<file path="src/rtl/uart_word_tx.sv">
// uart_word_tx: word-wide UART transmitter.
// Accepts one WordBytes*DataWidth word per valid/ready handshake and sends it
// as back-to-back frames, least-significant byte first, using an internal
// bit-period down-counter.
// Optional feature macro: UART_WORD_TX_PARITY_EN (adds an even-parity bit per frame).
//
// state  | meaning
// -------+---------------------------------------------------------------
// IDLE   | line high, ready for a new word
// START  | start bit (line low) for one bit period
// DATA   | payload bits, LSB first, one bit period each
// PARITY | even-parity bit (only with UART_WORD_TX_PARITY_EN)
// STOP   | stop bit (line high); next byte's START or back to IDLE
module uart_word_tx #(
    parameter int DataWidth  = 8,
    parameter int WordBytes  = 4,
    parameter int ClksPerBit = 16
) (
    input  logic                           clk_i,
    input  logic                           reset_ni,
    input  logic [WordBytes*DataWidth-1:0] data_i,
    input  logic                           valid_i,
    output logic                           ready_o,
    output logic                           tx_data_o,
    output logic                           busy_o
);

    localparam int TW = (ClksPerBit > 2) ? $clog2(ClksPerBit) : 1;
    localparam int BW = (DataWidth  > 2) ? $clog2(DataWidth)  : 1;
    localparam int YW = (WordBytes  > 2) ? $clog2(WordBytes)  : 1;
    localparam int SW = WordBytes * DataWidth;

    localparam logic [TW-1:0] TimerLoad = TW'(ClksPerBit - 1);
    localparam logic [BW-1:0] LastBit   = BW'(DataWidth - 1);
    localparam logic [YW-1:0] LastByte  = YW'(WordBytes - 1);

    typedef enum logic [2:0] {
        IDLE,
        START,
        DATA,
`ifdef UART_WORD_TX_PARITY_EN
        PARITY,
`endif
        STOP
    } state_t;

    state_t          state_q, state_d;
    logic [TW-1:0]   timer_q, timer_d;
    logic [BW-1:0]   bit_idx_q, bit_idx_d;
    logic [YW-1:0]   byte_idx_q, byte_idx_d;
    logic [SW-1:0]   shift_q, shift_d;
    logic            tx_q, tx_d;
`ifdef UART_WORD_TX_PARITY_EN
    logic            par_q, par_d;
`endif

    logic accept;
    logic bit_done;

    assign accept   = valid_i & ready_o;
    assign bit_done = (timer_q == '0);

    // State register with synchronous reset.
    always_ff @(posedge clk_i) begin
        if (!reset_ni) begin
            state_q <= IDLE;
        end else begin
            state_q <= state_d;
        end
    end

    // Next-state logic: every non-idle state lasts until the bit timer expires.
    always_comb begin
        state_d = state_q;
        case (state_q)
            IDLE: begin
                if (accept) state_d = START;
            end
            START: begin
                if (bit_done) state_d = DATA;
            end
            DATA: begin
                if (bit_done && (bit_idx_q == LastBit)) begin
`ifdef UART_WORD_TX_PARITY_EN
                    state_d = PARITY;
`else
                    state_d = STOP;
`endif
                end
            end
`ifdef UART_WORD_TX_PARITY_EN
            PARITY: begin
                if (bit_done) state_d = STOP;
            end
`endif
            STOP: begin
                if (bit_done) state_d = (byte_idx_q == LastByte) ? IDLE : START;
            end
            default: state_d = IDLE;
        endcase
    end

    // Output decode: handshake flags from state, line level fed to the tx flop.
    always_comb begin
        ready_o = 1'b0;
        busy_o  = 1'b0;
        tx_d    = 1'b1;
        if (reset_ni) begin
            ready_o = (state_q == IDLE);
            busy_o  = (state_q != IDLE);
        end
        case (state_q)
            IDLE:   tx_d = 1'b1;
            START:  tx_d = 1'b0;
            DATA:   tx_d = shift_q[0];
`ifdef UART_WORD_TX_PARITY_EN
            PARITY: tx_d = par_q;
`endif
            STOP:   tx_d = 1'b1;
            default: tx_d = 1'b1;
        endcase
    end

    // Datapath next values: bit timer, indices, payload shifter, parity.
    always_comb begin
        timer_d    = timer_q;
        bit_idx_d  = bit_idx_q;
        byte_idx_d = byte_idx_q;
        shift_d    = shift_q;
`ifdef UART_WORD_TX_PARITY_EN
        par_d      = par_q;
`endif
        case (state_q)
            IDLE: begin
                timer_d = '0;
                if (accept) begin
                    timer_d    = TimerLoad;
                    bit_idx_d  = '0;
                    byte_idx_d = '0;
                    shift_d    = data_i;
                end
            end
            START: begin
                if (bit_done) begin
                    timer_d   = TimerLoad;
                    bit_idx_d = '0;
`ifdef UART_WORD_TX_PARITY_EN
                    par_d     = 1'b0;
`endif
                end else begin
                    timer_d = timer_q - 1'b1;
                end
            end
            DATA: begin
                if (bit_done) begin
                    // Shifting one bit per data period leaves the next byte at
                    // the bottom of the shifter when this byte is finished.
                    timer_d   = TimerLoad;
                    shift_d   = shift_q >> 1;
                    bit_idx_d = (bit_idx_q == LastBit) ? '0 : bit_idx_q + 1'b1;
`ifdef UART_WORD_TX_PARITY_EN
                    par_d     = par_q ^ shift_q[0];
`endif
                end else begin
                    timer_d = timer_q - 1'b1;
                end
            end
`ifdef UART_WORD_TX_PARITY_EN
            PARITY: begin
                timer_d = bit_done ? TimerLoad : timer_q - 1'b1;
            end
`endif
            STOP: begin
                if (bit_done) begin
                    if (byte_idx_q == LastByte) begin
                        timer_d    = '0;
                        byte_idx_d = '0;
                    end else begin
                        timer_d    = TimerLoad;
                        byte_idx_d = byte_idx_q + 1'b1;
                    end
                end else begin
                    timer_d = timer_q - 1'b1;
                end
            end
            default: timer_d = '0;
        endcase
    end

    // Datapath registers; the line flop lags the state by one cycle so it never glitches.
    always_ff @(posedge clk_i) begin
        if (!reset_ni) begin
            timer_q    <= '0;
            bit_idx_q  <= '0;
            byte_idx_q <= '0;
            shift_q    <= '0;
            tx_q       <= 1'b1;
`ifdef UART_WORD_TX_PARITY_EN
            par_q      <= 1'b0;
`endif
        end else begin
            timer_q    <= timer_d;
            bit_idx_q  <= bit_idx_d;
            byte_idx_q <= byte_idx_d;
            shift_q    <= shift_d;
            tx_q       <= tx_d;
`ifdef UART_WORD_TX_PARITY_EN
            par_q      <= par_d;
`endif
        end
    end

    assign tx_data_o = tx_q;

endmodule

</file>
<file path="config.mk">
export PLATFORM = asap7
export DESIGN_NAME = uart_word_tx
export DESIGN_NICKNAME = d
export VERILOG_FILES = /design/src/rtl/uart_word_tx.sv
export SDC_FILE = /design/constraint.sdc
export NUM_CORES = 1
export LEC_CHECK = 0
export BUFFER_PORTS_ARGS = -buffer_cell BUFx4_ASAP7_75t_R
export CORE_MARGIN = 1.2
export CORE_UTILIZATION = 32
export CORNER = TC
export CTS_CLUSTER_SIZE = 25
export DETAILED_ROUTE_END_ITERATION = 12
export GPL_TIMING_DRIVEN = 1
export PLACE_DENSITY = 0.52
export SYNTH_ARGS = -nofsm -noshare
export SYNTH_HDL_FRONTEND = slang
export SYNTH_SLANG_ARGS = --single-unit
</file>
<file path="constraint.sdc">
# times in ps, capacitances in fF
create_clock -name clk_i -period 422 [get_ports clk_i]
set_input_delay 21.1 -clock clk_i [delete_from_list [all_inputs] [get_ports clk_i]]
set_output_delay 21.1 -clock clk_i [all_outputs]
set_load 2 [all_outputs]
</file>
<file path="asap7_excerpts/config.mk">
# Some lines of asap7/config.mk
# A value set with ?= is a default, which the design's own settings replace.
export DONT_USE_CELLS          = *x1p*_ASAP7* *xp*_ASAP7*
export DONT_USE_CELLS          += SDF* ICG*
export IO_PLACER_H             ?= M4
export IO_PLACER_V             ?= M5
export MIN_ROUTING_LAYER       ?= M2
export MIN_CLK_ROUTING_LAYER   ?= M4
export MAX_ROUTING_LAYER       ?= M7
</file>
<file path="asap7_excerpts/tech.lef">
# Some lines of asap7/lef/asap7_tech_1x_201209.lef
LAYER M1
  TYPE ROUTING ;
  DIRECTION VERTICAL ;
  PITCH 0.036 ;
  WIDTH 0.018 ;
END M1
LAYER M2
  TYPE ROUTING ;
  DIRECTION HORIZONTAL ;
  WIDTH 0.018 ;
  PITCH 0.045 0.036 ;
END M2
LAYER M3
  TYPE ROUTING ;
  DIRECTION VERTICAL ;
  PITCH 0.036 ;
  WIDTH 0.018 ;
END M3
LAYER M4
  TYPE ROUTING ;
  DIRECTION HORIZONTAL ;
  PITCH 0.048 ;
  WIDTH 0.024 ;
END M4
LAYER M5
  TYPE ROUTING ;
  DIRECTION VERTICAL ;
  PITCH 0.048 ;
  WIDTH 0.024 ;
END M5
LAYER M6
  TYPE ROUTING ;
  DIRECTION HORIZONTAL ;
  PITCH 0.064 ;
  WIDTH 0.032 ;
END M6
LAYER M7
  TYPE ROUTING ;
  DIRECTION VERTICAL ;
  PITCH 0.064 ;
  WIDTH 0.032 ;
  TYPE ROUTING ;
  DIRECTION VERTICAL ;
END M7
# Some lines of asap7/lef/asap7sc7p5t_28_R_1x_220121a.lef
SITE asap7sc7p5t
  CLASS CORE ;
  SIZE 0.054 BY 0.270 ;
END asap7sc7p5t
</file>
<file path="asap7_excerpts/setRC.tcl">
# Some lines of asap7/setRC.tcl
# Resistance in kohm and capacitance in fF, per um of wire. Final timing uses extracted values instead.
set_layer_rc -layer M2 -resistance 4.62311E-02 -capacitance 1.84542E-01
set_layer_rc -layer M3 -resistance 3.63251E-02 -capacitance 1.53955E-01
set_layer_rc -layer M4 -resistance 2.03083E-02 -capacitance 1.89434E-01
set_layer_rc -layer M5 -resistance 1.93005E-02 -capacitance 1.71593E-01
set_layer_rc -layer M6 -resistance 1.18619E-02 -capacitance 1.76146E-01
set_layer_rc -layer M7 -resistance 1.25311E-02 -capacitance 1.47030E-01
set_wire_rc -signal -resistance 3.23151E-02 -capacitance 1.73323E-01
set_wire_rc -clock -resistance 5.13971E-02 -capacitance 1.44549E-01
</file>
<file path="asap7_excerpts/cells.lib">
/* Excerpt of the cell library that the flow read, with its values unchanged. It holds, for a
   selection of cell families, the type with the most total area after synthesis of run 1. It also
   covers part of the worst setup path after synthesis of run 1. Delay tables are given for some
   arcs of that path. Units and nominal conditions, the same in each file, are given once.
   Everything else is left out. */
/* asap7/lib/NLDM/asap7sc7p5t_AO_RVT_TT_nldm_211120.lib.gz */
library (asap7sc7p5t_AO_RVT_TT_nldm_211120) {
  delay_model : table_lookup;
  capacitive_load_unit (1,ff);
  leakage_power_unit : "1pW";
  time_unit : "1ps";
  voltage_unit : "1V";
  input_threshold_pct_fall : 50;
  input_threshold_pct_rise : 50;
  nom_temperature : 25;
  nom_voltage : 0.7;
  output_threshold_pct_fall : 50;
  output_threshold_pct_rise : 50;
  slew_lower_threshold_pct_fall : 10;
  slew_lower_threshold_pct_rise : 10;
  slew_upper_threshold_pct_fall : 90;
  slew_upper_threshold_pct_rise : 90;
  operating_conditions (PVT_0P7V_25C) {
    process : 1;
    temperature : 25;
    voltage : 0.7;
  }
  lu_table_template (delay_template_7x7_x1) {
    variable_1 : input_net_transition;
    variable_2 : total_output_net_capacitance;
  }
  cell (AOI211x1_ASAP7_75t_R) {
    area : 0.17496;
    leakage_power () {
      value : 89.8689;
    }
    pin (Y) {
      direction : output;
      function : "(!A1 * !B * !C) + (!A2 * !B * !C)";
      timing () {
        related_pin : "A2";
        timing_sense : negative_unate;
        timing_type : combinational;
        cell_rise (delay_template_7x7_x1) {
          index_1 ("5, 10, 20, 40, 80, 160, 320");
          index_2 ("0.72, 1.44, 2.88, 5.76, 11.52, 23.04, 46.08");
          values ( \
            "13.2677, 17.5297, 25.923, 42.5993, 75.8704, 142.375, 275.38", \
            "14.4455, 18.7541, 27.1934, 43.895, 77.1908, 143.707, 276.725", \
            "16.4811, 20.8567, 29.3555, 46.1201, 79.4515, 145.955, 278.967", \
            "19.1619, 24.1677, 33.2664, 50.1145, 83.4904, 150.033, 282.976", \
            "22.8174, 28.764, 39.1324, 57.5489, 91.172, 157.531, 290.833", \
            "27.2067, 34.8141, 47.5876, 68.7963, 106.012, 173.239, 306.543", \
            "31.5892, 41.7852, 58.3029, 84.727, 128.055, 203.38, 338.349" \
          );
        }
      }
    }
    pin (A1) {
      direction : input;
      capacitance : 0.821352;
    }
    pin (A2) {
      direction : input;
      capacitance : 0.905058;
    }
    pin (B) {
      direction : input;
      capacitance : 0.880672;
    }
    pin (C) {
      direction : input;
      capacitance : 0.96419;
    }
  }
}
/* asap7/lib/NLDM/asap7sc7p5t_INVBUF_RVT_TT_nldm_220122.lib.gz */
library (asap7sc7p5t_INVBUF_RVT_TT_nldm_211120) {
  cell (BUFx6f_ASAP7_75t_R) {
    area : 0.1458;
    leakage_power () {
      value : 409.272;
    }
    pin (Y) {
      direction : output;
      function : "A";
    }
    pin (A) {
      direction : input;
      capacitance : 1.20287;
    }
  }
}
/* asap7/lib/NLDM/asap7sc7p5t_OA_RVT_TT_nldm_211120.lib.gz */
library (asap7sc7p5t_OA_RVT_TT_nldm_211120) {
  cell (OA211x2_ASAP7_75t_R) {
    area : 0.11664;
    leakage_power () {
      value : 158.446;
    }
    pin (Y) {
      direction : output;
      function : "(A1 * B * C) + (A2 * B * C)";
    }
    pin (A1) {
      direction : input;
      capacitance : 0.488092;
    }
    pin (A2) {
      direction : input;
      capacitance : 0.516908;
    }
    pin (B) {
      direction : input;
      capacitance : 0.393812;
    }
    pin (C) {
      direction : input;
      capacitance : 0.404454;
    }
  }
}
/* asap7/lib/NLDM/asap7sc7p5t_SEQ_RVT_TT_nldm_220123.lib */
library (asap7sc7p5t_SEQ_RVT_TT_nldm_220123) {
  cell (DFFHQNx1_ASAP7_75t_R) {
    area : 0.2916;
    leakage_power () {
      value : 229.737;
    }
    pin (QN) {
      direction : output;
      function : "IQN";
    }
    pin (CLK) {
      direction : input;
      capacitance : 0.474736;
    }
    pin (D) {
      direction : input;
      capacitance : 0.558822;
    }
    ff (IQN,IQNN) {
      clocked_on : "CLK";
      next_state : "!D";
    }
  }
}
/* asap7/lib/NLDM/asap7sc7p5t_SIMPLE_RVT_TT_nldm_211120.lib.gz */
library (asap7sc7p5t_SIMPLE_RVT_TT_nldm_211120) {
  lu_table_template (delay_template_7x7_x1) {
    variable_1 : input_net_transition;
    variable_2 : total_output_net_capacitance;
  }
  cell (AND4x1_ASAP7_75t_R) {
    area : 0.10206;
    pin (Y) {
      direction : output;
      function : "(A * B * C * D)";
      timing () {
        related_pin : "D";
        timing_sense : positive_unate;
        timing_type : combinational;
        cell_rise (delay_template_7x7_x1) {
          index_1 ("5, 10, 20, 40, 80, 160, 320");
          index_2 ("0.72, 1.44, 2.88, 5.76, 11.52, 23.04, 46.08");
          values ( \
            "29.5886, 33.749, 40.7354, 53.0173, 76.1411, 121.677, 212.504", \
            "30.4969, 34.6569, 41.6379, 53.9234, 77.0467, 122.586, 213.414", \
            "32.0554, 36.2086, 43.1849, 55.4628, 78.6047, 124.145, 214.974", \
            "34.6562, 38.8643, 45.865, 58.1706, 81.3226, 126.866, 217.701", \
            "38.5655, 42.8539, 50.0161, 62.5208, 85.8363, 131.424, 222.226", \
            "44.3207, 48.7929, 56.1568, 68.806, 92.2608, 138.17, 229.015", \
            "52.2976, 57.1565, 64.9363, 77.9742, 101.703, 147.589, 238.849" \
          );
        }
      }
    }
    pin (A) {
      direction : input;
      capacitance : 0.59462;
    }
    pin (B) {
      direction : input;
      capacitance : 0.552521;
    }
    pin (C) {
      direction : input;
      capacitance : 0.549304;
    }
    pin (D) {
      direction : input;
      capacitance : 0.567779;
    }
  }
}
</file>
# Cells and area after synthesis of run 1, for the excerpt's cell types
synth_cell_usage:
  columns: ["lib_cell", "n", "area_um2"]
  rows:
  - ["DFFHQNx1", 44, 12.830]
  - ["AOI211x1", 31, 5.424]
  - ["OA211x2", 35, 4.082]
  - ["BUFx6f", 8, 1.166]
  - ["AND4x1", 3, 0.306]
  - ["other types (22)", 106, 10.323]
  - ["total", 227, 34.132]

# Cell delays on the worst setup path before layout of run 1
# No wires, ideal clock.
synth_path_start:
  path_type: "reg-to-reg"
  launch_clk_at_ps: 0.0
synth_path_arcs:
  columns: ["lib_cell", "pins", "edges", "input_slew_ps", "fanout", "output_load_fF", "arc_delay_ps"]
  rows:
  - ["DFFHQNx1", "CLK to QN", "rise to rise", 0.0, 5, 3.58, 61.2]
  - ["AND4x1", "D to Y", "rise to rise", 42.9, 1, 1.20, 37.8]
  - ["BUFx6f", "A to Y", "rise to rise", 19.3, 10, 7.90, 23.5]
  - ["AND3x4", "C to Y", "rise to rise", 16.0, 4, 3.37, 31.1]
  - ["NOR2x2", "B to Y", "rise to fall", 15.9, 4, 4.51, 16.4]
  - ["BUFx6f", "A to Y", "fall to fall", 21.3, 10, 9.05, 26.0]
  - ["AOI211x1", "A2 to Y", "fall to rise", 15.1, 1, 0.56, 14.5]
synth_path_end:
  arrival_time_ps: 210.5
  required_time_ps: 401.6
  setup_slack_ps: 191.1

==> flow_results.xml, run 1 <==
<?xml version="1.0" encoding="UTF-8"?>
<metrics>
  <group name="outcome">
    <metric name="status" unit="">finished clean</metric>
  </group>
  <group name="timing">
    <metric name="slew_viol_final" unit="">0</metric>
    <metric name="grt_setup_unrepaired" unit="">no</metric>
    <metric name="setup_viol" unit="">0</metric>
    <metric name="setup_tns" unit="ps">0</metric>
    <metric name="min_period_over_period" unit="%">76.8</metric>
    <metric name="fin_ws" unit="ps">98.0</metric>
    <metric name="timing_hold_violations_final" unit="">0</metric>
    <metric name="slew_headroom" unit="%">48.9</metric>
    <metric name="achievable-frequency" unit="MHz">3090</metric>
    <metric name="clock_skew" unit="ps">5.75</metric>
    <metric name="finalCriticalPeriod" unit="ps">324</metric>
    <metric name="worst_slew_pin_slew" unit="ps">164</metric>
  </group>
  <group name="die">
    <metric name="boundaryPins" unit="">38</metric>
    <metric name="height_of_the_chip" unit="um">12.7</metric>
    <metric name="die_w" unit="um">12.7</metric>
    <metric name="core" unit="um^2">102</metric>
    <metric name="die-area" unit="um^2">162</metric>
    <metric name="starting_density" unit="%">33.3</metric>
    <metric name="floorplan.rows" unit="">37</metric>
  </group>
  <group name="power_and_ir_drop">
    <metric name="net-switching-power" unit="uW">86.6</metric>
    <metric name="seqPwrFrac" unit="%">48.5</metric>
    <metric name="power.clock.fraction" unit="%">29.3</metric>
    <metric name="combPwrFrac" unit="%">22.2</metric>
    <metric name="power-per-cell-area" unit="mW/mm^2">7670</metric>
    <metric name="cellLeakagePower" unit="uW">0.0317</metric>
    <metric name="switching_share" unit="%">28.4</metric>
    <metric name="power.ir.vdd_worst" unit="mV">2.27</metric>
    <metric name="power.internal" unit="uW">218</metric>
  </group>
  <group name="setup_path">
    <metric name="timing.reg2reg.setup_slack" unit="ps">98</metric>
    <metric name="endpoint_kind" unit="">register</metric>
    <metric name="timing.reg2reg.worst_path_depth" unit="">4</metric>
    <metric name="worst_setup_path_start_kind" unit="">register</metric>
    <metric name="worst_ep_arrival_time" unit="ps">372</metric>
    <metric name="worstPathMaxFanout" unit="">32</metric>
    <metric name="crit_type" unit="">reg2reg</metric>
    <metric name="rr_endpoint" unit="">shift_q[17]</metric>
    <metric name="worst_reg2reg_startpoint" unit="">state_q[0]</metric>
    <metric name="worst-endpoint-required" unit="ps">470</metric>
  </group>
  <group name="placed_design">
    <metric name="place_congestion" unit="">0.513</metric>
    <metric name="dp_worst_setup_slack" unit="ps">112</metric>
    <metric name="dp_hpwl" unit="um">420</metric>
    <metric name="placement.io_buffers" unit="">37</metric>
  </group>
  <group name="layout">
    <metric name="num-nets-final" unit="">292</metric>
    <metric name="filler_cell_count" unit="">514</metric>
    <metric name="flow.area_growth_from_synthesis" unit="%">16.2</metric>
    <metric name="layout-drive-gt1-share" unit="%">41.9</metric>
    <metric name="n_antenna_cell" unit="">0</metric>
  </group>
  <group name="clock_tree">
    <metric name="cts.clk_slew.worst_paths" unit="ps">44</metric>
    <metric name="cts.path.max_buffers" unit="">2</metric>
    <metric name="cts_sinks" unit="">44</metric>
    <metric name="cts_tree" unit="">done</metric>
    <metric name="insertion_delay" unit="ps">56</metric>
    <metric name="htree_levels" unit="">2</metric>
    <metric name="clockRootBuffer" unit="">BUFx2_ASAP7_75t_R</metric>
    <metric name="cts-buffers-inserted" unit="">5</metric>
  </group>
  <group name="synth">
    <metric name="yosys_top_cell_by_area" unit="">DFFHQNx1_ASAP7_75t_R</metric>
    <metric name="total_of_flip_flops_plus_latches_after_synthesis" unit="">44</metric>
    <metric name="asyncSetResetFlopFracSynth" unit="%">0</metric>
    <metric name="synth-main-ff-cell" unit="">DFFHQNx1_ASAP7_75t_R</metric>
    <metric name="seq_area_frac_synth" unit="%">37.6</metric>
    <metric name="synth.yosys.warnings" unit="">1</metric>
    <metric name="synth.area.top_cells" unit="">DFFHQNx1_ASAP7_75t_R 38%, AOI211x1_ASAP7_75t_R 16%, OA211x2_ASAP7_75t_R 12%, OAI21x1_ASAP7_75t_R 11%, BUFx6f_ASAP7_75t_R 3.4%</metric>
    <metric name="synth_area" unit="um^2">34.1</metric>
    <metric name="synth.top_cell.area_share" unit="%">37.6</metric>
    <metric name="synth.net_count" unit="">262</metric>
    <metric name="synthDistinctLibCells" unit="">27</metric>
    <metric name="post_syn_instances" unit="">227</metric>
    <metric name="synth.avg_cell_area" unit="um^2">0.150</metric>
  </group>
  <group name="min_path">
    <metric name="hold_path_class" unit="">in2reg</metric>
    <metric name="holdPathEnd" unit="">shift_q[24]</metric>
    <metric name="hp-start" unit="">data_i[24]</metric>
    <metric name="hold_depth" unit="">4</metric>
  </group>
  <group name="global_route">
    <metric name="grt_max_degree" unit="">33</metric>
    <metric name="grt_pass1_vias" unit="">2230</metric>
    <metric name="grt_first_pass_wirelength" unit="mm">1.05</metric>
    <metric name="global_route.overflow_total" unit="">0</metric>
    <metric name="grt_usage" unit="%">4.86</metric>
  </group>
  <group name="route">
    <metric name="dr.pass1.iters" unit="">4</metric>
    <metric name="drt_wl_total" unit="um">636</metric>
    <metric name="remaining_drc_errors" unit="">0</metric>
    <metric name="antenna_left" unit="">0</metric>
    <metric name="post_drt_via_cell_ratio" unit="">6.96</metric>
    <metric name="detail_route.iter0.violations" unit="">89</metric>
    <metric name="avgRoutedWirePerCell" unit="um">1.92</metric>
    <metric name="num_vias" unit="">2312</metric>
  </group>
  <group name="flow_run">
    <metric name="max-cap-violations" unit="">0</metric>
  </group>
</metrics>
==> worst max-delay path by stage <==
stage	from	to	slack, ps	cells after the start
2_1_floorplan	timer_q[0]	shift_q[0]	191	6
3_3_place_gp	state_q[0]	shift_q[18]	116	4
3_5_place_dp	state_q[0]	shift_q[18]	112	4
4_1_cts	state_q[0]	busy_o	97	3
5_1_grt	state_q[0]	busy_o	88	3
6_report	state_q[0]	shift_q[17]	98	4
==> cells in the mapped netlist, drive strengths merged, types with 3 or more instances <==
| cell type | n |
|---|---|
| OAI21 | 32 |
| OR2 | 3 |
| OA211 | 35 |
| AOI211 | 31 |
| DFFHQN | 44 |
| AND4 | 3 |
| NOR2 | 5 |
| INV | 11 |
| OA21 | 4 |
| NAND2 | 3 |
| BUF | 23 |
| AND3 | 9 |
| AO21 | 11 |
| AND2 | 3 |
==> critical path, cell delays in order (launching register included) <==
cell and delay, ps:
DFFHQNx1_ASAP7_75t_R 104, AND4x1_ASAP7_75t_R 74, AO31x2_ASAP7_75t_R 75, OA211x2_ASAP7_75t_R 42
AOI211x1_ASAP7_75t_R 11
==> area by class of cell <==
type                            count  area, um^2  area share [%]
Timing Repair Buffer               46        4.56            11.5
Inverter                           11       0.510            1.29
Multi-Input combinational cell    149        18.5            46.7
Clock buffer                        7        1.01            2.54
Sequential cell                    44        12.8            32.4
Clock inverter                      1      0.0729           0.184
Tap cell                           74        2.16            5.44
==> placed cells by master, fill, tap and decap left out <==
master / synthesis / layout
AND4x1_ASAP7_75t_R: 3 / 3
AO32x1_ASAP7_75t_R: 2 / 2
NAND2x1_ASAP7_75t_R: 3 / 3
AO221x1_ASAP7_75t_R: 1 / 1
AOI211x1_ASAP7_75t_R: 31 / 31
DFFHQNx2_ASAP7_75t_R: 0 / 1
NOR2x2_ASAP7_75t_R: 1 / 1
AND3x4_ASAP7_75t_R: 1 / 1
OA211x2_ASAP7_75t_R: 35 / 35
BUFx10_ASAP7_75t_R: 0 / 1
OR4x1_ASAP7_75t_R: 1 / 1
INVx1_ASAP7_75t_R: 10 / 9
BUFx3_ASAP7_75t_R: 2 / 4
AO33x2_ASAP7_75t_R: 1 / 1
AO31x2_ASAP7_75t_R: 1 / 1
BUFx4_ASAP7_75t_R: 0 / 37
AOI21x1_ASAP7_75t_R: 2 / 2
INVx2_ASAP7_75t_R: 1 / 2
OAI21x1_ASAP7_75t_R: 32 / 32
BUFx24_ASAP7_75t_R: 0 / 1
OR2x2_ASAP7_75t_R: 3 / 3
XNOR2x2_ASAP7_75t_R: 1 / 1
DFFHQNx1_ASAP7_75t_R: 44 / 43
INVx3_ASAP7_75t_R: 0 / 1
AO21x1_ASAP7_75t_R: 11 / 11
AND3x1_ASAP7_75t_R: 8 / 8
BUFx6f_ASAP7_75t_R: 8 / 1
AND2x2_ASAP7_75t_R: 3 / 3
BUFx2_ASAP7_75t_R: 13 / 9
XOR2x2_ASAP7_75t_R: 1 / 1
OA21x2_ASAP7_75t_R: 4 / 4
NOR2x1_ASAP7_75t_R: 4 / 4
==> cell families (layout without fill, tap and decap cells) <==
logic type | Yosys count | count (layout) | share of synthesized area (%)
buf+inv | 34 | 65 | 8.16
compound gates | 120 | 120 | 45.7
simple gates | 27 | 27 | 7.60
xor+xnor | 2 | 2 | 0.940
flops | 44 | 44 | 37.6
==> registers in the layout, summed over array words and instances, names as in the netlist <==
signal / count
bit_idx_q: 3
byte_idx_q: 2
tx_data_o: 1
shift_q: 32
state_q: 2
timer_q: 4
==> per-stage QoR <==
stage          std cells  hold WS (ps)  power, uW  util, %  cell area (um^2)
6_report             332          3.76        304     38.7              39.7
3_5_place_dp         320          53.9        221     37.4              38.3
4_1_cts              330         0.491        307     38.6              39.5
2_1_floorplan        227          32.0        210        -              34.1
3_3_place_gp         320          54.0        221     37.4              38.3
5_1_grt              332         0.244        315     38.7              39.7
==> power by group through the flow <==
stage / clock [uW] / combinational (uW) / sequential (uW)
3_3_place_gp: 0 / 67.4 / 153
5_1_grt: 94.7 / 71.6 / 148
4_1_cts: 90.8 / 68.0 / 148
6_report: 89.1 / 67.5 / 148
3_5_place_dp: 0 / 67.4 / 153
2_1_floorplan: 0 / 58.9 / 151
==> metal layers <==
layer  GRT usage [%]  vias to the layer above  wire (um)
M1                 -                      919          -
M2              12.5                     1273        293
M3              8.14                       97        273
M4              1.82                       23         49
M5              1.53                        0         19
M6                 0                        0          0
M7                 0                        -          0
==> timing repair <==
item                      in CTS  in global routing
hold endpoints to repair       4                  2
resized for setup              0                  0
hold buffers                   2                  2
setup buffers                  0                  0
Note: power is estimated with default switching activity, not from simulation.
==> run 2: changes to the inputs <==
- ABC_AREA: default -> 1
- clock period: 422 -> 329 ps (I/O delays scaled with it)
==> run 2 against run 1 <==
Via count increased by 6.1%. Flip-flop and latch count unchanged. Critical path depth increased by 3. Total power increased to 2.7 times the previous value. Synthesized area increased by 8.7%. Sequential power increased by 110%. Clock-buffer cell count increased by 1. Sequential share of layout area decreased by 4.1 points. Largest power group is now combinational cells. Combinational power increased to 5.8 times the previous value. Cell area increased by 15%. Register-to-register slack got worse by 64 ps. Clock skew decreased by 2.8 ps.
==> flow_results.xml, run 2 <==
<?xml version="1.0" encoding="UTF-8"?>
<metrics>
  <group name="route">
    <metric name="num_vias" unit="">2453</metric>
    <metric name="drt_wl_total" unit="um">612</metric>
    <metric name="m4WireLength" unit="um">37</metric>
    <metric name="drt-m2-wl" unit="um">274</metric>
    <metric name="detailroute.wirelength.m3" unit="um">280</metric>
    <metric name="remaining_drc_errors" unit="">0</metric>
    <metric name="dr.pass1.iters" unit="">2</metric>
    <metric name="post_drt_via_cell_ratio" unit="">5.56</metric>
    <metric name="antenna_left" unit="">0</metric>
    <metric name="detail_route.iter0.violations" unit="">48</metric>
    <metric name="avgRoutedWirePerCell" unit="um">1.39</metric>
  </group>
  <group name="flow_run">
    <metric name="max-cap-violations" unit="">0</metric>
  </group>
  <group name="layout">
    <metric name="multi_input_area" unit="um^2">20.5</metric>
    <metric name="layout-drive-gt1-share" unit="%">27.5</metric>
    <metric name="flow.area_growth_from_synthesis" unit="%">22.5</metric>
    <metric name="num-nets-final" unit="">397</metric>
    <metric name="filler_cell_count" unit="">561</metric>
    <metric name="final_cell_mix" unit="">72 x AOI21x1_ASAP7_75t_R, 44 x INVx1_ASAP7_75t_R, 44 x DFFHQNx1_ASAP7_75t_R, 42 x BUFx4_ASAP7_75t_R, 41 x NOR2x1_ASAP7_75t_R</metric>
    <metric name="regMostFlops" unit="">shift_q</metric>
    <metric name="regs_by_ff_count" unit="">shift_q: 32 flops, timer_q: 4 flops, bit_idx_q: 3 flops</metric>
    <metric name="largest_reg_flops" unit="">32</metric>
    <metric name="final_cell_count_no_fill" unit="">441</metric>
    <metric name="final_common_cell" unit="">AOI21x1_ASAP7_75t_R</metric>
    <metric name="seqCellArea" unit="um^2">12.8</metric>
    <metric name="n_antenna_cell" unit="">0</metric>
  </group>
  <group name="placed_design">
    <metric name="placed_cells_incl_taps" unit="">400</metric>
    <metric name="place_congestion" unit="">0.500</metric>
    <metric name="dp_worst_setup_slack" unit="ps">45.2</metric>
    <metric name="dp_hpwl" unit="um">438</metric>
    <metric name="placement.io_buffers" unit="">37</metric>
  </group>
  <group name="clock_tree">
    <metric name="post_cts_resized" unit="">0</metric>
    <metric name="cts_tree" unit="">done</metric>
    <metric name="insertion_delay" unit="ps">57</metric>
    <metric name="cts_post_setup_buffers_inserted" unit="">0</metric>
    <metric name="clockRootBuffer" unit="">BUFx4_ASAP7_75t_R</metric>
    <metric name="htree_levels" unit="">2</metric>
    <metric name="cts.path.max_buffers" unit="">2</metric>
    <metric name="cts.clk_slew.worst_paths" unit="ps">26</metric>
    <metric name="cts_sinks" unit="">44</metric>
    <metric name="cts-buffers-inserted" unit="">5</metric>
  </group>
  <group name="synth">
    <metric name="asyncSetResetFlopFracSynth" unit="%">0</metric>
    <metric name="synth.avg_cell_area" unit="um^2">0.124</metric>
    <metric name="synth_area" unit="um^2">37.1</metric>
    <metric name="synth.area.top_cells" unit="">DFFHQNx1_ASAP7_75t_R 35%, AOI21x1_ASAP7_75t_R 23%, OAI21x1_ASAP7_75t_R 11%, NOR2x1_ASAP7_75t_R 9.7%, INVx1_ASAP7_75t_R 5.2%</metric>
    <metric name="total_of_flip_flops_plus_latches_after_synthesis" unit="">44</metric>
    <metric name="synth.yosys.warnings" unit="">1</metric>
    <metric name="seq_area_frac_synth" unit="%">34.6</metric>
    <metric name="synth-main-ff-cell" unit="">DFFHQNx1_ASAP7_75t_R</metric>
    <metric name="synth.most_common_cell" unit="">AOI21x1_ASAP7_75t_R</metric>
    <metric name="synth.top_cell.area_share" unit="%">34.6</metric>
    <metric name="synth.net_count" unit="">334</metric>
    <metric name="post_syn_instances" unit="">299</metric>
    <metric name="commonest_cells_post_synth" unit="">72 x AOI21x1_ASAP7_75t_R, 44 x DFFHQNx1_ASAP7_75t_R, 44 x INVx1_ASAP7_75t_R</metric>
    <metric name="yosys_top_cell_by_area" unit="">DFFHQNx1_ASAP7_75t_R</metric>
    <metric name="synthDistinctLibCells" unit="">23</metric>
  </group>
  <group name="global_route">
    <metric name="grt_first_pass_wirelength" unit="mm">1.05</metric>
    <metric name="grt_max_degree" unit="">63</metric>
    <metric name="global_route.overflow_total" unit="">0</metric>
    <metric name="grt_pass1_vias" unit="">2401</metric>
    <metric name="grt_usage" unit="%">4.49</metric>
  </group>
  <group name="setup_path">
    <metric name="cpPeakStageDelay" unit="ps">94</metric>
    <metric name="worst-endpoint-required" unit="ps">373</metric>
    <metric name="worst_ep_arrival_time" unit="ps">338</metric>
    <metric name="worst_setup_path_start_kind" unit="">register</metric>
    <metric name="critical_path.cell_chain" unit="">NAND2x2, NOR2x2, NAND2x2, NAND2x2, BUFx10, OAI21x1, AOI21x1</metric>
    <metric name="endpoint_kind" unit="">register</metric>
    <metric name="slowest_stage" unit="">DFFHQNx1_ASAP7_75t_R</metric>
    <metric name="cp_common_cell" unit="">NAND2x2_ASAP7_75t_R</metric>
    <metric name="crit_type" unit="">reg2reg</metric>
    <metric name="worstPathMaxFanout" unit="">62</metric>
  </group>
  <group name="outcome">
    <metric name="status" unit="">finished clean</metric>
  </group>
  <group name="timing">
    <metric name="grt_setup_unrepaired" unit="">no</metric>
    <metric name="whs" unit="ps">2.67</metric>
    <metric name="slew_headroom" unit="%">56.0</metric>
    <metric name="min_period_over_period" unit="%">89.5</metric>
    <metric name="fin_ws" unit="ps">34.4</metric>
    <metric name="setup_tns" unit="ps">0</metric>
    <metric name="setup_viol" unit="">0</metric>
    <metric name="achievable-frequency" unit="MHz">3390</metric>
    <metric name="finalCriticalPeriod" unit="ps">295</metric>
    <metric name="worst_slew_pin_slew" unit="ps">141</metric>
    <metric name="clock_skew" unit="ps">2.91</metric>
    <metric name="timing_hold_violations_final" unit="">0</metric>
    <metric name="slew_viol_final" unit="">0</metric>
  </group>
  <group name="die">
    <metric name="height_of_the_chip" unit="um">13.2</metric>
    <metric name="die-area" unit="um^2">173</metric>
    <metric name="core" unit="um^2">113</metric>
    <metric name="starting_density" unit="%">32.9</metric>
    <metric name="boundaryPins" unit="">38</metric>
    <metric name="floorplan.rows" unit="">39</metric>
    <metric name="die_w" unit="um">13.2</metric>
  </group>
  <group name="power_and_ir_drop">
    <metric name="cellLeakagePower" unit="uW">0.0364</metric>
    <metric name="power.ir.vdd_worst" unit="mV">5.74</metric>
    <metric name="power-per-cell-area" unit="mW/mm^2">18100</metric>
  </group>
  <group name="min_path">
    <metric name="hold_path_class" unit="">in2reg</metric>
  </group>
</metrics>
-- run 2: changes by cell type after synthesis, moves of 4 or more --
cell / delta
NOR2x1_ASAP7_75t_R: +37
BUFx6f_ASAP7_75t_R: -5
AOI21x1_ASAP7_75t_R: +70
NAND2x2_ASAP7_75t_R: +5
AO21x1_ASAP7_75t_R: -6
OA211x2_ASAP7_75t_R: -35
OAI21x1_ASAP7_75t_R: +4
AOI211x1_ASAP7_75t_R: -31
INVx1_ASAP7_75t_R: +34
AND3x1_ASAP7_75t_R: -8
NAND2x1_ASAP7_75t_R: +13
BUFx2_ASAP7_75t_R: -5
-- run 2: cell families after synthesis --
logic type	Yosys count	share of synthesized area, %
buf+inv	64	10.2
xor+xnor	2	0.865
compound gates	116	36.0
flops	44	34.6
simple gates	73	18.4
-- run 2: critical path: cells and delay by family (launching register included) --
kind | cells | cell delay [ps]
buf+inv | 1 | 43
simple gates | 4 | 82
flops | 1 | 94
compound gates | 2 | 38
-- run 2: repair_timing --
action / 4_1_cts / 5_1_grt
hold buffers: 32 / 1
endpoints found under the setup margin: 0 / 0
hold endpoints to repair: 32 / 1
-- run 2: routing by layer --
| metal | GRT usage (%) | part of all wire [%] |
|---|---|---|
| M7 | 0 | 0 |
| M5 | 1.55 | 3.3 |
| M2 | 10.4 | 45 |
| M4 | 1.64 | 6.0 |
| M3 | 8.36 | 46 |
| M6 | 0 | 0 |
-- run 2: worst paths after layout --
path | startpoint | end | slack [ps] | cells after the start
worst max-delay path | state_q[0] | shift_q[15] | 34 | 7
worst min-delay path | data_i[24] | shift_q[24] | 3 | 4
worst max register to register | state_q[0] | shift_q[15] | 34 | 7
worst min register to register | shift_q[0] | tx_data_o | 66 | 2
-- run 2: power breakdown --
group | internal [uW] | total (uW) | switching [uW] | leakage [uW]
Sequential | 262 | 309 | 47.2 | 0.00986
Clock | 66.3 | 120 | 53.5 | 0.00152
Combinational | 142 | 393 | 251 | 0.0250
Total | 470 | 822 | 352 | 0.0364
-- run 2: through the flow --
stage,area [um^2],power (uW),util [%]
final,45.4,822,40.4
after global routing,45.4,860,40.4
after CTS,45.4,831,40.3
after detailed placement,41.9,709,37.2
after global placement,41.9,706,37.2
after floorplan,37.1,676,-
-- run 2: final cells by class --
type / count / area share (%)
multi-input combinational: 191 / 45.1
clock buffer: 8 / 2.50
inverter: 46 / 4.53
sequential: 44 / 28.2
timing repair buffer: 74 / 14.6
tap: 78 / 5.01
==> run 3: changes to the inputs <==
- MAX_ROUTING_LAYER: default -> M5
==> run 3 against run 2 <==
Cell area increased by 0.55%. Via count increased by 0.82%. Critical path type unchanged. Critical path depth unchanged.
==> flow_results.xml, run 3 (synthesis results as in run 2) <==
<?xml version="1.0" encoding="UTF-8"?>
<metrics>
  <group name="power_and_ir_drop">
    <metric name="power-per-cell-area" unit="mW/mm^2">17700</metric>
    <metric name="cellLeakagePower" unit="uW">0.0365</metric>
    <metric name="total_power" unit="uW">809</metric>
    <metric name="power.ir.vdd_worst" unit="mV">4.48</metric>
  </group>
  <group name="die">
    <metric name="starting_density" unit="%">32.9</metric>
    <metric name="boundaryPins" unit="">38</metric>
    <metric name="floorplan.rows" unit="">39</metric>
    <metric name="die_w" unit="um">13.2</metric>
    <metric name="height_of_the_chip" unit="um">13.2</metric>
    <metric name="core" unit="um^2">113</metric>
    <metric name="die-area" unit="um^2">173</metric>
  </group>
  <group name="timing">
    <metric name="slew_headroom" unit="%">55.7</metric>
    <metric name="finalCriticalPeriod" unit="ps">295</metric>
    <metric name="setup_tns" unit="ps">0</metric>
    <metric name="achievable-frequency" unit="MHz">3390</metric>
    <metric name="worst_slew_pin_slew" unit="ps">142</metric>
    <metric name="min_period_over_period" unit="%">89.8</metric>
    <metric name="setup_viol" unit="">0</metric>
    <metric name="clock_skew" unit="ps">3.70</metric>
    <metric name="grt_setup_unrepaired" unit="">no</metric>
    <metric name="slew_viol_final" unit="">0</metric>
    <metric name="timing_hold_violations_final" unit="">0</metric>
  </group>
  <group name="clock_tree">
    <metric name="insertion_delay" unit="ps">58</metric>
    <metric name="cts.clk_slew.worst_paths" unit="ps">27</metric>
    <metric name="clockRootBuffer" unit="">BUFx4_ASAP7_75t_R</metric>
    <metric name="post_cts_resized" unit="">0</metric>
    <metric name="cts.path.max_buffers" unit="">2</metric>
    <metric name="cts_sinks" unit="">44</metric>
    <metric name="htree_levels" unit="">2</metric>
    <metric name="cts-buffers-inserted" unit="">5</metric>
    <metric name="cts_tree" unit="">done</metric>
    <metric name="cts_post_setup_buffers_inserted" unit="">0</metric>
  </group>
  <group name="layout">
    <metric name="largest_reg_flops" unit="">32</metric>
    <metric name="n_antenna_cell" unit="">0</metric>
    <metric name="final_cell_mix" unit="">72 x AOI21x1_ASAP7_75t_R, 44 x INVx1_ASAP7_75t_R, 44 x DFFHQNx1_ASAP7_75t_R, 42 x BUFx4_ASAP7_75t_R, 41 x NOR2x1_ASAP7_75t_R</metric>
    <metric name="layout-drive-gt1-share" unit="%">28.7</metric>
    <metric name="final_common_cell" unit="">AOI21x1_ASAP7_75t_R</metric>
    <metric name="num-nets-final" unit="">403</metric>
    <metric name="regs_by_ff_count" unit="">shift_q: 32 flops, timer_q: 4 flops, bit_idx_q: 3 flops</metric>
    <metric name="flow.area_growth_from_synthesis" unit="%">23.2</metric>
    <metric name="regMostFlops" unit="">shift_q</metric>
  </group>
  <group name="global_route">
    <metric name="grt_usage" unit="%">5.94</metric>
    <metric name="grt_first_pass_wirelength" unit="mm">1.07</metric>
    <metric name="global_route.overflow_total" unit="">0</metric>
    <metric name="grt_max_degree" unit="">63</metric>
    <metric name="grt_pass1_vias" unit="">2403</metric>
  </group>
  <group name="flow_run">
    <metric name="max-cap-violations" unit="">0</metric>
  </group>
  <group name="setup_path">
    <metric name="worst-endpoint-required" unit="ps">374</metric>
    <metric name="crit_type" unit="">reg2reg</metric>
    <metric name="worst_setup_path_start_kind" unit="">register</metric>
    <metric name="worst_ep_arrival_time" unit="ps">340</metric>
    <metric name="worst_reg2reg_startpoint" unit="">state_q[0]</metric>
    <metric name="timing.reg2reg.setup_slack" unit="ps">34</metric>
    <metric name="endpoint_kind" unit="">register</metric>
    <metric name="timing.reg2reg.worst_path_depth" unit="">7</metric>
    <metric name="rr_endpoint" unit="">shift_q[20]</metric>
    <metric name="worstPathMaxFanout" unit="">62</metric>
  </group>
  <group name="route">
    <metric name="num_vias" unit="">2473</metric>
    <metric name="avgRoutedWirePerCell" unit="um">1.37</metric>
    <metric name="detail_route.iter0.violations" unit="">42</metric>
    <metric name="antenna_left" unit="">0</metric>
    <metric name="drt_wl_total" unit="um">614</metric>
    <metric name="dr.pass1.iters" unit="">2</metric>
    <metric name="remaining_drc_errors" unit="">0</metric>
    <metric name="post_drt_via_cell_ratio" unit="">5.53</metric>
  </group>
  <group name="min_path">
    <metric name="hp-start" unit="">data_i[13]</metric>
    <metric name="hold_path_class" unit="">in2reg</metric>
    <metric name="holdPathEnd" unit="">shift_q[13]</metric>
    <metric name="hold_depth" unit="">4</metric>
  </group>
  <group name="outcome">
    <metric name="status" unit="">finished clean</metric>
  </group>
  <group name="placed_design">
    <metric name="placement.io_buffers" unit="">37</metric>
    <metric name="dp_hpwl" unit="um">437</metric>
    <metric name="place_congestion" unit="">0.534</metric>
  </group>
</metrics>
==> run 3: changes by cell type in the layout (fill, tap and decap cells not counted), sizes merged <==
cell,change
INV,+1
BUF,+5
==> run 3: per-stage QoR <==
step / worst slack [ps] / instance area, um^2 / hold slack (ps) / util [%] / cells
global placement: 48.2 / 41.9 / 49.9 / 37.2 / 400
finish: 33.6 / 45.7 / 0.921 / 40.6 / 447
floorplan: 69.5 / 37.1 / 24.7 / - / 299
CTS: 45.0 / 45.2 / 0.143 / 40.1 / 440
detailed placement: 45.2 / 41.9 / 50.4 / 37.2 / 400
global route: 32.1 / 45.7 / 0.0645 / 40.6 / 447
==> run 3: where the power goes <==
part / leakage (uW) / switching, uW / internal [uW]
logic: 0.0254 / 252 / 143
registers: 0.00986 / 47.4 / 262
clock network: 0.00119 / 56.3 / 48.1
==> run 3: final cells by class <==
cell class / instances / area [um^2]
fillers: 550 / 66.9
inverters: 46 / 2.06
well taps: 78 / 2.27
clock inverters: 1 / 0.117
multi-input cells: 191 / 20.5
repair buffers: 80 / 7.09
flip-flops and latches: 44 / 12.8
clock buffers: 7 / 0.831
==> run 3: critical path: stages (launching register included) <==
cell and delay (ps):
DFFHQNx1_ASAP7_75t_R 94, NAND2x2_ASAP7_75t_R 26, NOR2x2_ASAP7_75t_R 19, NAND2x2_ASAP7_75t_R 19
NAND2x2_ASAP7_75t_R 18, BUFx10_ASAP7_75t_R 42, OAI21x1_ASAP7_75t_R 22, AOI21x1_ASAP7_75t_R 16
==> run 3: what timing repair did <==
| action | CTS | global route |
|---|---|---|
| hold endpoints to repair | 32 | 7 |
| hold buffers | 32 | 7 |
| setup endpoints to repair | 0 | 0 |
==> run 3: worst max-delay path by stage <==
stage	start	end	cells past startpoint
final	state_q[0]	shift_q[20]	7
after global routing	state_q[0]	shift_q[30]	7
after detailed placement	state_q[0]	shift_q[22]	7
after global placement	state_q[0]	shift_q[23]	7
after floorplan	state_q[1]	shift_q[10]	8
after CTS	state_q[0]	shift_q[22]	7
==> run 3: metal layers <==
metal  track usage [%]  routed length, um
M7                   -                  0
M6                   -                  0
M5                1.64                 25
M4                1.33                 28
M3                8.02                268
M2                11.4                290
